`config.mk`:
```
export PLATFORM = asap7
export DESIGN_NAME = ps2_host_tx
export DESIGN_NICKNAME = d
export VERILOG_FILES = /design/src/rtl/ps2_pkg.sv /design/src/rtl/ps2_sync_edge.sv /design/src/rtl/ps2_host_tx.sv
export SDC_FILE = /design/constraint.sdc
export NUM_CORES = 1
export LEC_CHECK = 0
export BUFFER_PORTS_ARGS = -buffer_cell BUFx2_ASAP7_75t_R
export CAP_MARGIN = 10
export CORE_ASPECT_RATIO = 0.9
export CORE_MARGIN = 0.5
export CORE_UTILIZATION = 50
export CORNER = TC
export CTS_BUF_LIST = BUFx16f_ASAP7_75t_R
export DETAILED_ROUTE_END_ITERATION = 12
export GPL_TIMING_DRIVEN = 0
export PLACE_DENSITY = 0.69
export SYNTH_ARGS = -nofsm -noshare
export SYNTH_HDL_FRONTEND = slang
export SYNTH_HIERARCHICAL = 1
export SYNTH_MINIMUM_KEEP_SIZE = 0
export SYNTH_SLANG_ARGS = --single-unit
```
`constraint.sdc`:
```
# times in ps, capacitances in fF
create_clock -name clk -period 390 [get_ports clk]
set_input_delay 39 -clock clk [delete_from_list [all_inputs] [get_ports clk]]
set_output_delay 39 -clock clk [all_outputs]
set_load 1 [all_outputs]
```
`src/rtl/ps2_pkg.sv`:
```
// Shared PS/2 definitions: host-transmit FSM states, frame geometry, parity helper and
// common keyboard command bytes.
package ps2_pkg;

  typedef enum logic [2:0] {
    IDLE,
    INHIBIT,
    REQ,
    SHIFT,
    WAIT_IDLE
  } ps2_state_e;

  localparam int PS2_FRAME_BITS = 11;
  localparam int PS2_ACK_BIT    = 11;

  localparam logic [7:0] PS2_CMD_SET_LEDS = 8'hED;
  localparam logic [7:0] PS2_CMD_ENABLE   = 8'hF4;
  localparam logic [7:0] PS2_CMD_RESET    = 8'hFF;

  // PS/2 uses odd parity: the parity bit makes the total count of ones odd.
  function automatic logic odd_parity(input logic [7:0] d);
    return ~^d;
  endfunction

endpackage

```
`src/rtl/ps2_sync_edge.sv`:
```
// Synchronizes one asynchronous PS/2 line and flags its falling edges.
// Latency: STAGES cycles to sync, fall is combinational from the last two synced samples.
// Backpressure: none; free-running, one fall flag per low phase of the line.
module ps2_sync_edge #(
  parameter int STAGES = 2
) (
  input  logic core_clk,
  input  logic arst_n,
  input  logic din,
  output logic sync,
  output logic fall
);

  logic [STAGES-1:0] pipe_q;
  logic              prev_q;

  // Idle PS/2 lines are pulled up, so every stage resets to 1 to avoid a false fall.
  always_ff @(posedge core_clk or negedge arst_n) begin
    if (!arst_n) begin
      pipe_q <= '1;
      prev_q <= 1'b1;
    end else begin
      pipe_q[0] <= din;
      for (int i = 1; i < STAGES; i++) begin
        pipe_q[i] <= pipe_q[i-1];
      end
      prev_q <= pipe_q[STAGES-1];
    end
  end

  assign sync = pipe_q[STAGES-1];
  assign fall = prev_q & ~pipe_q[STAGES-1];

endmodule

```
`src/rtl/ps2_host_tx.sv`:
```
// Host-to-device PS/2 transmitter: inhibit, request-to-send, 11-clock frame, ACK check.
// Latency: INHIBIT_CYCLES + one device frame; line drives update one cycle after a detected fall.
// Backpressure: tx_ready only in IDLE; tx_valid while busy is ignored, not queued.
module ps2_host_tx
  import ps2_pkg::*;
#(
  parameter int INHIBIT_CYCLES = 5000,
  parameter int TIMEOUT_CYCLES = 750000,
  parameter int SYNC_STAGES    = 2
) (
  input  logic       clk,
  input  logic       rst,
  input  logic       tx_valid,
  input  logic [7:0] tx_data,
  output logic       tx_ready,
  input  logic       ps2_clk_i,
  input  logic       ps2_data_i,
  output logic       ps2_clk_oe,
  output logic       ps2_data_oe,
  output logic       busy,
  output logic       done,
  output logic       err_noack,
  output logic       err_timeout
);

  localparam int INH_W = (INHIBIT_CYCLES > 1) ? $clog2(INHIBIT_CYCLES) : 1;
  localparam int WD_W  = (TIMEOUT_CYCLES > 1) ? $clog2(TIMEOUT_CYCLES) : 1;

  localparam logic [INH_W-1:0] INH_LAST   = INH_W'(INHIBIT_CYCLES - 1);
  localparam logic [WD_W-1:0]  WD_LAST    = WD_W'(TIMEOUT_CYCLES - 1);
  localparam logic [3:0]       BIT_DATA7  = 4'd8;
  localparam logic [3:0]       BIT_PARITY = 4'd9;
  localparam logic [3:0]       BIT_STOP   = 4'(PS2_FRAME_BITS - 1);
  localparam logic [3:0]       BIT_ACK    = 4'(PS2_ACK_BIT);

  logic clk_sync;
  logic clk_fall;
  logic data_sync;
  logic data_fall_unused;

  ps2_state_e       state_q,  state_d;
  logic [INH_W-1:0] inh_cnt_q, inh_cnt_d;
  logic [WD_W-1:0]  wd_q,     wd_d;
  logic [3:0]       bitcnt_q, bitcnt_d;
  logic [7:0]       shift_q,  shift_d;
  logic             par_q,    par_d;
  logic             clk_oe_d;
  logic             data_oe_d;
  logic             done_d;
  logic             noack_d;
  logic             timeout_d;
  logic             wd_active;

  ps2_sync_edge #(.STAGES(SYNC_STAGES)) u_clk_sync (
    .core_clk (clk),
    .arst_n   (rst),
    .din      (ps2_clk_i),
    .sync     (clk_sync),
    .fall     (clk_fall)
  );

  ps2_sync_edge #(.STAGES(SYNC_STAGES)) u_data_sync (
    .core_clk (clk),
    .arst_n   (rst),
    .din      (ps2_data_i),
    .sync     (data_sync),
    .fall     (data_fall_unused)
  );

  assign wd_active = (state_q == REQ) || (state_q == SHIFT) || (state_q == WAIT_IDLE);

  always_comb begin
    state_d   = state_q;
    inh_cnt_d = inh_cnt_q;
    wd_d      = wd_q;
    bitcnt_d  = bitcnt_q;
    shift_d   = shift_q;
    par_d     = par_q;
    clk_oe_d  = 1'b0;
    data_oe_d = ps2_data_oe;
    done_d    = 1'b0;
    noack_d   = 1'b0;
    timeout_d = 1'b0;

    case (state_q)
      IDLE: begin
        data_oe_d = 1'b0;
        if (tx_valid && tx_ready) begin
          shift_d   = tx_data;
          par_d     = odd_parity(tx_data);
          inh_cnt_d = '0;
          state_d   = INHIBIT;
          clk_oe_d  = 1'b1;
          data_oe_d = (INHIBIT_CYCLES == 1);
        end
      end

      INHIBIT: begin
        if (inh_cnt_q == INH_LAST) begin
          // Release the clock with data already low: that is the request-to-send.
          state_d   = REQ;
          data_oe_d = 1'b1;
          wd_d      = '0;
          bitcnt_d  = '0;
        end else begin
          inh_cnt_d = inh_cnt_q + 1'b1;
          clk_oe_d  = 1'b1;
          data_oe_d = (inh_cnt_d == INH_LAST);
        end
      end

      REQ: begin
        data_oe_d = 1'b1;
        bitcnt_d  = '0;
        wd_d      = clk_fall ? '0 : wd_q + 1'b1;
        state_d   = SHIFT;
      end

      SHIFT: begin
        if (clk_fall) begin
          wd_d     = '0;
          bitcnt_d = (bitcnt_q == BIT_ACK) ? bitcnt_q : bitcnt_q + 4'd1;
          if (bitcnt_d <= BIT_DATA7) begin
            data_oe_d = ~shift_q[0];
            shift_d   = shift_q >> 1;
          end else if (bitcnt_d == BIT_PARITY) begin
            data_oe_d = ~par_q;
          end else if (bitcnt_d == BIT_STOP) begin
            data_oe_d = 1'b0;
          end else begin
            data_oe_d = 1'b0;
            if (data_sync) begin
              noack_d = 1'b1;
              state_d = IDLE;
            end else begin
              state_d = WAIT_IDLE;
            end
          end
        end else begin
          wd_d = wd_q + 1'b1;
        end
      end

      WAIT_IDLE: begin
        data_oe_d = 1'b0;
        wd_d      = clk_fall ? '0 : wd_q + 1'b1;
        if (clk_sync && data_sync) begin
          done_d  = 1'b1;
          state_d = IDLE;
        end
      end

      default: begin
        state_d   = IDLE;
        data_oe_d = 1'b0;
      end
    endcase

    // A live device clock always restarts the watchdog, so a fall wins over expiry.
    if (wd_active && !clk_fall && (wd_q == WD_LAST)) begin
      state_d   = IDLE;
      clk_oe_d  = 1'b0;
      data_oe_d = 1'b0;
      done_d    = 1'b0;
      noack_d   = 1'b0;
      timeout_d = 1'b1;
    end
  end

  always_ff @(posedge clk or negedge rst) begin
    if (!rst) begin
      state_q     <= IDLE;
      inh_cnt_q   <= '0;
      wd_q        <= '0;
      bitcnt_q    <= '0;
      shift_q     <= '0;
      par_q       <= 1'b0;
      ps2_clk_oe  <= 1'b0;
      ps2_data_oe <= 1'b0;
      tx_ready    <= 1'b1;
      busy        <= 1'b0;
      done        <= 1'b0;
      err_noack   <= 1'b0;
      err_timeout <= 1'b0;
    end else begin
      state_q     <= state_d;
      inh_cnt_q   <= inh_cnt_d;
      wd_q        <= wd_d;
      bitcnt_q    <= bitcnt_d;
      shift_q     <= shift_d;
      par_q       <= par_d;
      ps2_clk_oe  <= clk_oe_d;
      ps2_data_oe <= data_oe_d;
      tx_ready    <= (state_d == IDLE);
      busy        <= (state_d != IDLE);
      done        <= done_d;
      err_noack   <= noack_d;
      err_timeout <= timeout_d;
    end
  end

endmodule

```
After elaboration in Yosys (flattened, before gate mapping)
Cells that the tools add are included.
- bits in writable memories: 0
- output and inout port bits: 7
- bits in latches: 0
- ROM bits: 0
- memories kept: 0
- bits in registers: 61
- word-level logic and storage cells: 106
- input port bits: 13
- div/mod/pow operators: 0
- $mul: 0
- reduce and logical (&&, ||, !) cells: 21
- bitwise gates (word level): 4
- shift operators: 0
- multiplexer cells: 45
- order comparisons: 1
- add/subtract/negate cells: 3
- equal/unequal tests: 16
- operators with widths (cell ; number):
    20-bit 2-to-1 mux ; 2
    20-bit one-hot mux with 2 select lines ; 1
    3-bit 2-to-1 mux ; 9
    13-bit == test, second input constant ; 2
    13-bit 2-to-1 mux ; 2
    13-bit one-hot mux with 2 select lines ; 1
    8-bit 2-to-1 mux ; 3
    20-bit by 1-bit adder with 20-bit output, second input constant ; 1
    20-bit == test, second input constant ; 1
    1-bit 2-to-1 mux ; 19
    8-bit one-hot mux with 2 select lines ; 1
    3-bit one-hot mux with 5 select lines ; 1
    13-bit by 1-bit adder with 13-bit output, second input constant ; 1
    4-bit == test, second input constant ; 3
    4-bit 2-to-1 mux ; 3
    4-bit one-hot mux with 3 select lines ; 1
    2-bit inequality test, second input constant ; 4
    8-bit XNOR reduction ; 1
    3-bit by 2-bit == test with 1-bit output, second input constant ; 2
    3-bit zero test ; 2
    3-bit AND reduction ; 2
    2-bit nonzero test ; 3
    3-bit nonzero test ; 2
    4-bit by 1-bit adder with 4-bit output, second input constant ; 1
    15 further kinds ; 22

Depth between registers and ports, before layout
- depth in word-level cells: 10
- mapped depth: 9
- gate-level depth less buffers: 7

Modules after synthesis
The synthesis kept the hierarchy.
- by module, submodules not included (module ; area each (um^2) ; cells an instance ; seq. area each (um^2) ; instances):
    ps2_host_tx ; 48.741 ; 347 ; 21.228 ; 1
    ps2_sync_edge ; 1.458 ; 7 ; 1.137 ; 2

Least setup slack after synthesis
No wires, ideal clock.
- kind: reg-to-reg
- from: reg wd_q[1]
- to: reg tx_ready
- library setup time: 18.8 ps
- clock period less this slack: 331.3 ps
- path slack: 58.7 ps
- arrival time: 312.5 ps
- cell stages (with the launch flop): 8
- required time: 371.2 ps
- buffers on the path: 1
- cell sequence: DFFASRHQNx1 -> OR4x1 -> BUFx6f -> OR3x1 -> OR4x2 -> AO21x1 -> AOI22x1 -> AO21x2
- word-level cells in the longest chain between the ends: 4
- RTL lines (what ; line ; source):
    start, declared ; ps2_host_tx.sv:43 ; logic [WD_W-1:0] wd_q, wd_d;
    start signal, assigned ; ps2_host_tx.sv:188 ; wd_q <= wd_d;
    20-bit == test ; ps2_host_tx.sv:160 ; if (wd_active && !clk_fall && (wd_q == WD_LAST)) begin
    1-bit logical AND ; ps2_host_tx.sv:160 ;
    3-bit 2-to-1 mux ; ps2_host_tx.sv:160 ;
    3-bit zero test ; ps2_host_tx.sv:194 ; tx_ready <= (state_d == IDLE);
    end signal, assigned ; ps2_host_tx.sv:194 ;
    end, declared ; ps2_host_tx.sv:15 ; output logic tx_ready,
No other way between the ends.
A chain may end at the register's enable or synchronous reset.

Worst setup path in the final report
Ends and elaborated chain as after synthesis.

==> impl_metrics.yaml <==
clocking:
  cts_tree: "done"
  insertion_delay_ps: 48
  cts.sinks: 61
  post_cts_resize_count: 0
  cts_buffer_depth: 2
  ctsRootBufferMaster: "BUFx16f"
  cts_buffers: 9
  path_clk_slew_ps: 10
  h-tree-depth: 3
sta:
  hold_viol_final: 0
  finalCriticalPeriod_ps: 355
  finalSetupViolCount: 0
  setup_tns_ps: 0
  grt_setup_unrepaired: "false"
  fmax_mhz: 2820
  slew_viol_final: 0
  relSlewSlack_pct: 14.2
  worstMarginPinSlew_ps: 274
  period_share_pct: 91.0
  clock_skew_ps: 5.50
grt:
  track_usage_pct: 9.35
  grt_pass1_vias: 3278
  grt_pass1_wl_um: 1490
  grt_max_degree: 62
  overflow: 0
worst_setup_path:
  crit_type: "reg2reg"
  endpoint_kind: "flip-flop"
  critPathSlowestCell: "DFFASRHQNx1"
  crit_end: "tx_ready$_DFF_PN1_"
  rr_worst_depth: 7
  cp_max_fo: 7
  critical_path.top_delay_family: "simple AND/OR/NAND/NOR gates"
  r2r_start: "wd_q[1]$_DFFE_PN0P_"
  path_depth: 7
  critPathBufInv: 1
  arrival_ps: 383
  ff2ff_setup_slack_ps: 35
  cpPeakStageDelay_ps: 79
  worstPathRequired_ps: 418
  worstSetupStartpoint: "wd_q[1]$_DFFE_PN0P_"
  cp_cell_sequence: "OR4x1, BUFx6f, OR3x1, OR4x2, AO21x1, AOI22x1, AO21x2"
  start_kind: "flip-flop"
  worstReg2RegEnd: "tx_ready$_DFF_PN1_"
layout:
  fin_util_pct: 60.5
  drive_above_1_share_pct: 26.7
  antenna_cells: 0
  area_growth_syn_to_layout_pct: 18.4
  finish.net_count: 462
  final_cell_area_um2: 60.5
floorplanning:
  die_width_um: 11.7
  fp.dieArea_um2: 124
  initial_core_util_pct: 51.1
  die_h_um: 10.6
  boundaryPins: 20
  rows: 35
  core_region_area_um2: 100
pwr:
  power.switching_w: 0.000101
  ir_drop_v: 0.00288
  power_density_nw_per_um2: 6500
  switching_share_pct: 25.7
  p_clk_share_pct: 63.6
  p_seq_share_pct: 31.0
  pwr-share-comb_pct: 5.4
  p_int_w: 0.000293
  leakage_nw: 50.4
status:
  outcome: "finished, final reports clean"
place:
  port_buffers: 19
  dpl.hpwl_um: 609
  routabilityCongestion: 0.560
  post_dp_cell_area_um2: 57.1
detailed_routing:
  vias: 3604
  post-route-drc-count: 0
  drt_iter0_drc: 70
  drt-total-wl_um: 874
  drtPass1Iterations: 4
  wl_per_cell_um: 1.67
  ant_nets: 0
  via_per_inst: 6.89
job:
  cap_viol_max_count: 0
synthesis:
  syn_inst: 359
  yosys_warnings: 34
  synth.avg_cell_area_um2: 0.142
  synth_area_um2: 51.1
min_path:
  min_path_type: "in2reg"
## cells in the final DEF, fill, tap and decap left out, types with 3 or more instances in the layout
cell type     n
AND2x2        8
AND3x1       17
AND4x1        6
AND5x1        4
AO21x1       20
AOI21x1      17
BUFx16f       9
BUFx2        32
BUFx3         3
BUFx6f        3
DFFASRHQNx1  61
INVx1        47
INVx4         4
NAND2x1      19
NOR2x1       10
OA211x2      14
OA21x2       16
OAI21x1      19
OR2x2         9
OR3x1        26
OR4x1        11
OR5x1         5
TIEHIx1      61
XNOR2x2      10
## area by class of cell
type / count / area, um2
Buffer: 17 / 1.50
Clock buffer: 9 / 2.89
Clock inverter: 6 / 0.408
Fill cell: 523 / 39.5
Inverter: 48 / 2.19
Multi-Input combinational cell: 230 / 24.2
Sequential cell: 61 / 23.1
Tap cell: 70 / 2.04
Tie cell: 61 / 2.67
Timing Repair Buffer: 21 / 1.53
## how the worst min path moves through the flow
stage | start | to | cells past startpoint
after CTS | ps2_data_i | u_data_sync/pipe_q[0]$_DFF_PN1_ | 2
after global placement | ps2_clk_i | u_clk_sync/pipe_q[0]$_DFF_PN1_ | 1
after global routing | ps2_data_i | u_data_sync/pipe_q[0]$_DFF_PN1_ | 2
after detailed placement | ps2_data_i | u_data_sync/pipe_q[0]$_DFF_PN1_ | 1
after floorplan | rst | tx_ready$_DFF_PN1_ | 0
final | ps2_data_i | u_data_sync/pipe_q[0]$_DFF_PN1_ | 2
## per-stage QoR
step / cells / total power, W / hold WS [ps] / setup WS (ps)
3_5_place_dp: 506 / 0.000145 / 44.5 / 40.9
4_1_cts: 523 / 0.000396 / 11.1 / 38.6
5_1_grt: 523 / 0.000405 / 9.13 / 27.6
6_report: 523 / 0.000394 / 10.9 / 35.2
2_1_floorplan: 417 / 0.000138 / 12.3 / 58.7
3_3_place_gp: 506 / 0.000145 / 44.3 / 41.9
## timing repair
action / in CTS / in global routing
hold endpoints to repair: 2 / 0
hold buffers: 2 / 0
setup buffers: 0 / 0
## routing by layer
layer	vias up	routed length [um]	track usage, %	part of all wire [%]
M3	153	426	17.7	49
M2	2057	370	23.4	42
M5	0	20	2.84	2.3
M4	25	57	2.18	6.5
M1	1369	-	-	-
M6	0	0	0	0
M7	-	0	0	0
## power groups by stage
stage | sequential (W) | clock [W] | combinational, W
2_1_floorplan | 0.000124 | 0 | 0.0000141
3_3_place_gp | 0.000124 | 0 | 0.0000208
3_5_place_dp | 0.000124 | 0 | 0.0000210
4_1_cts | 0.000122 | 0.000252 | 0.0000213
5_1_grt | 0.000122 | 0.000260 | 0.0000229
6_report | 0.000122 | 0.000250 | 0.0000213
## flip-flops by register name, summed over array words and instances, names as in the netlist
register	cells
u_data_sync/pipe_q	2
err_timeout	1
busy	1
u_clk_sync/prev_q	1
u_clk_sync/pipe_q	2
shift_q	8
done	1
ps2_data_oe	1
bitcnt_q	4
wd_q	20
tx_ready	1
par_q	1
ps2_clk_oe	1
state_q	3
inh_cnt_q	13
err_noack	1
Note: power is estimated with default switching activity, not from simulation.
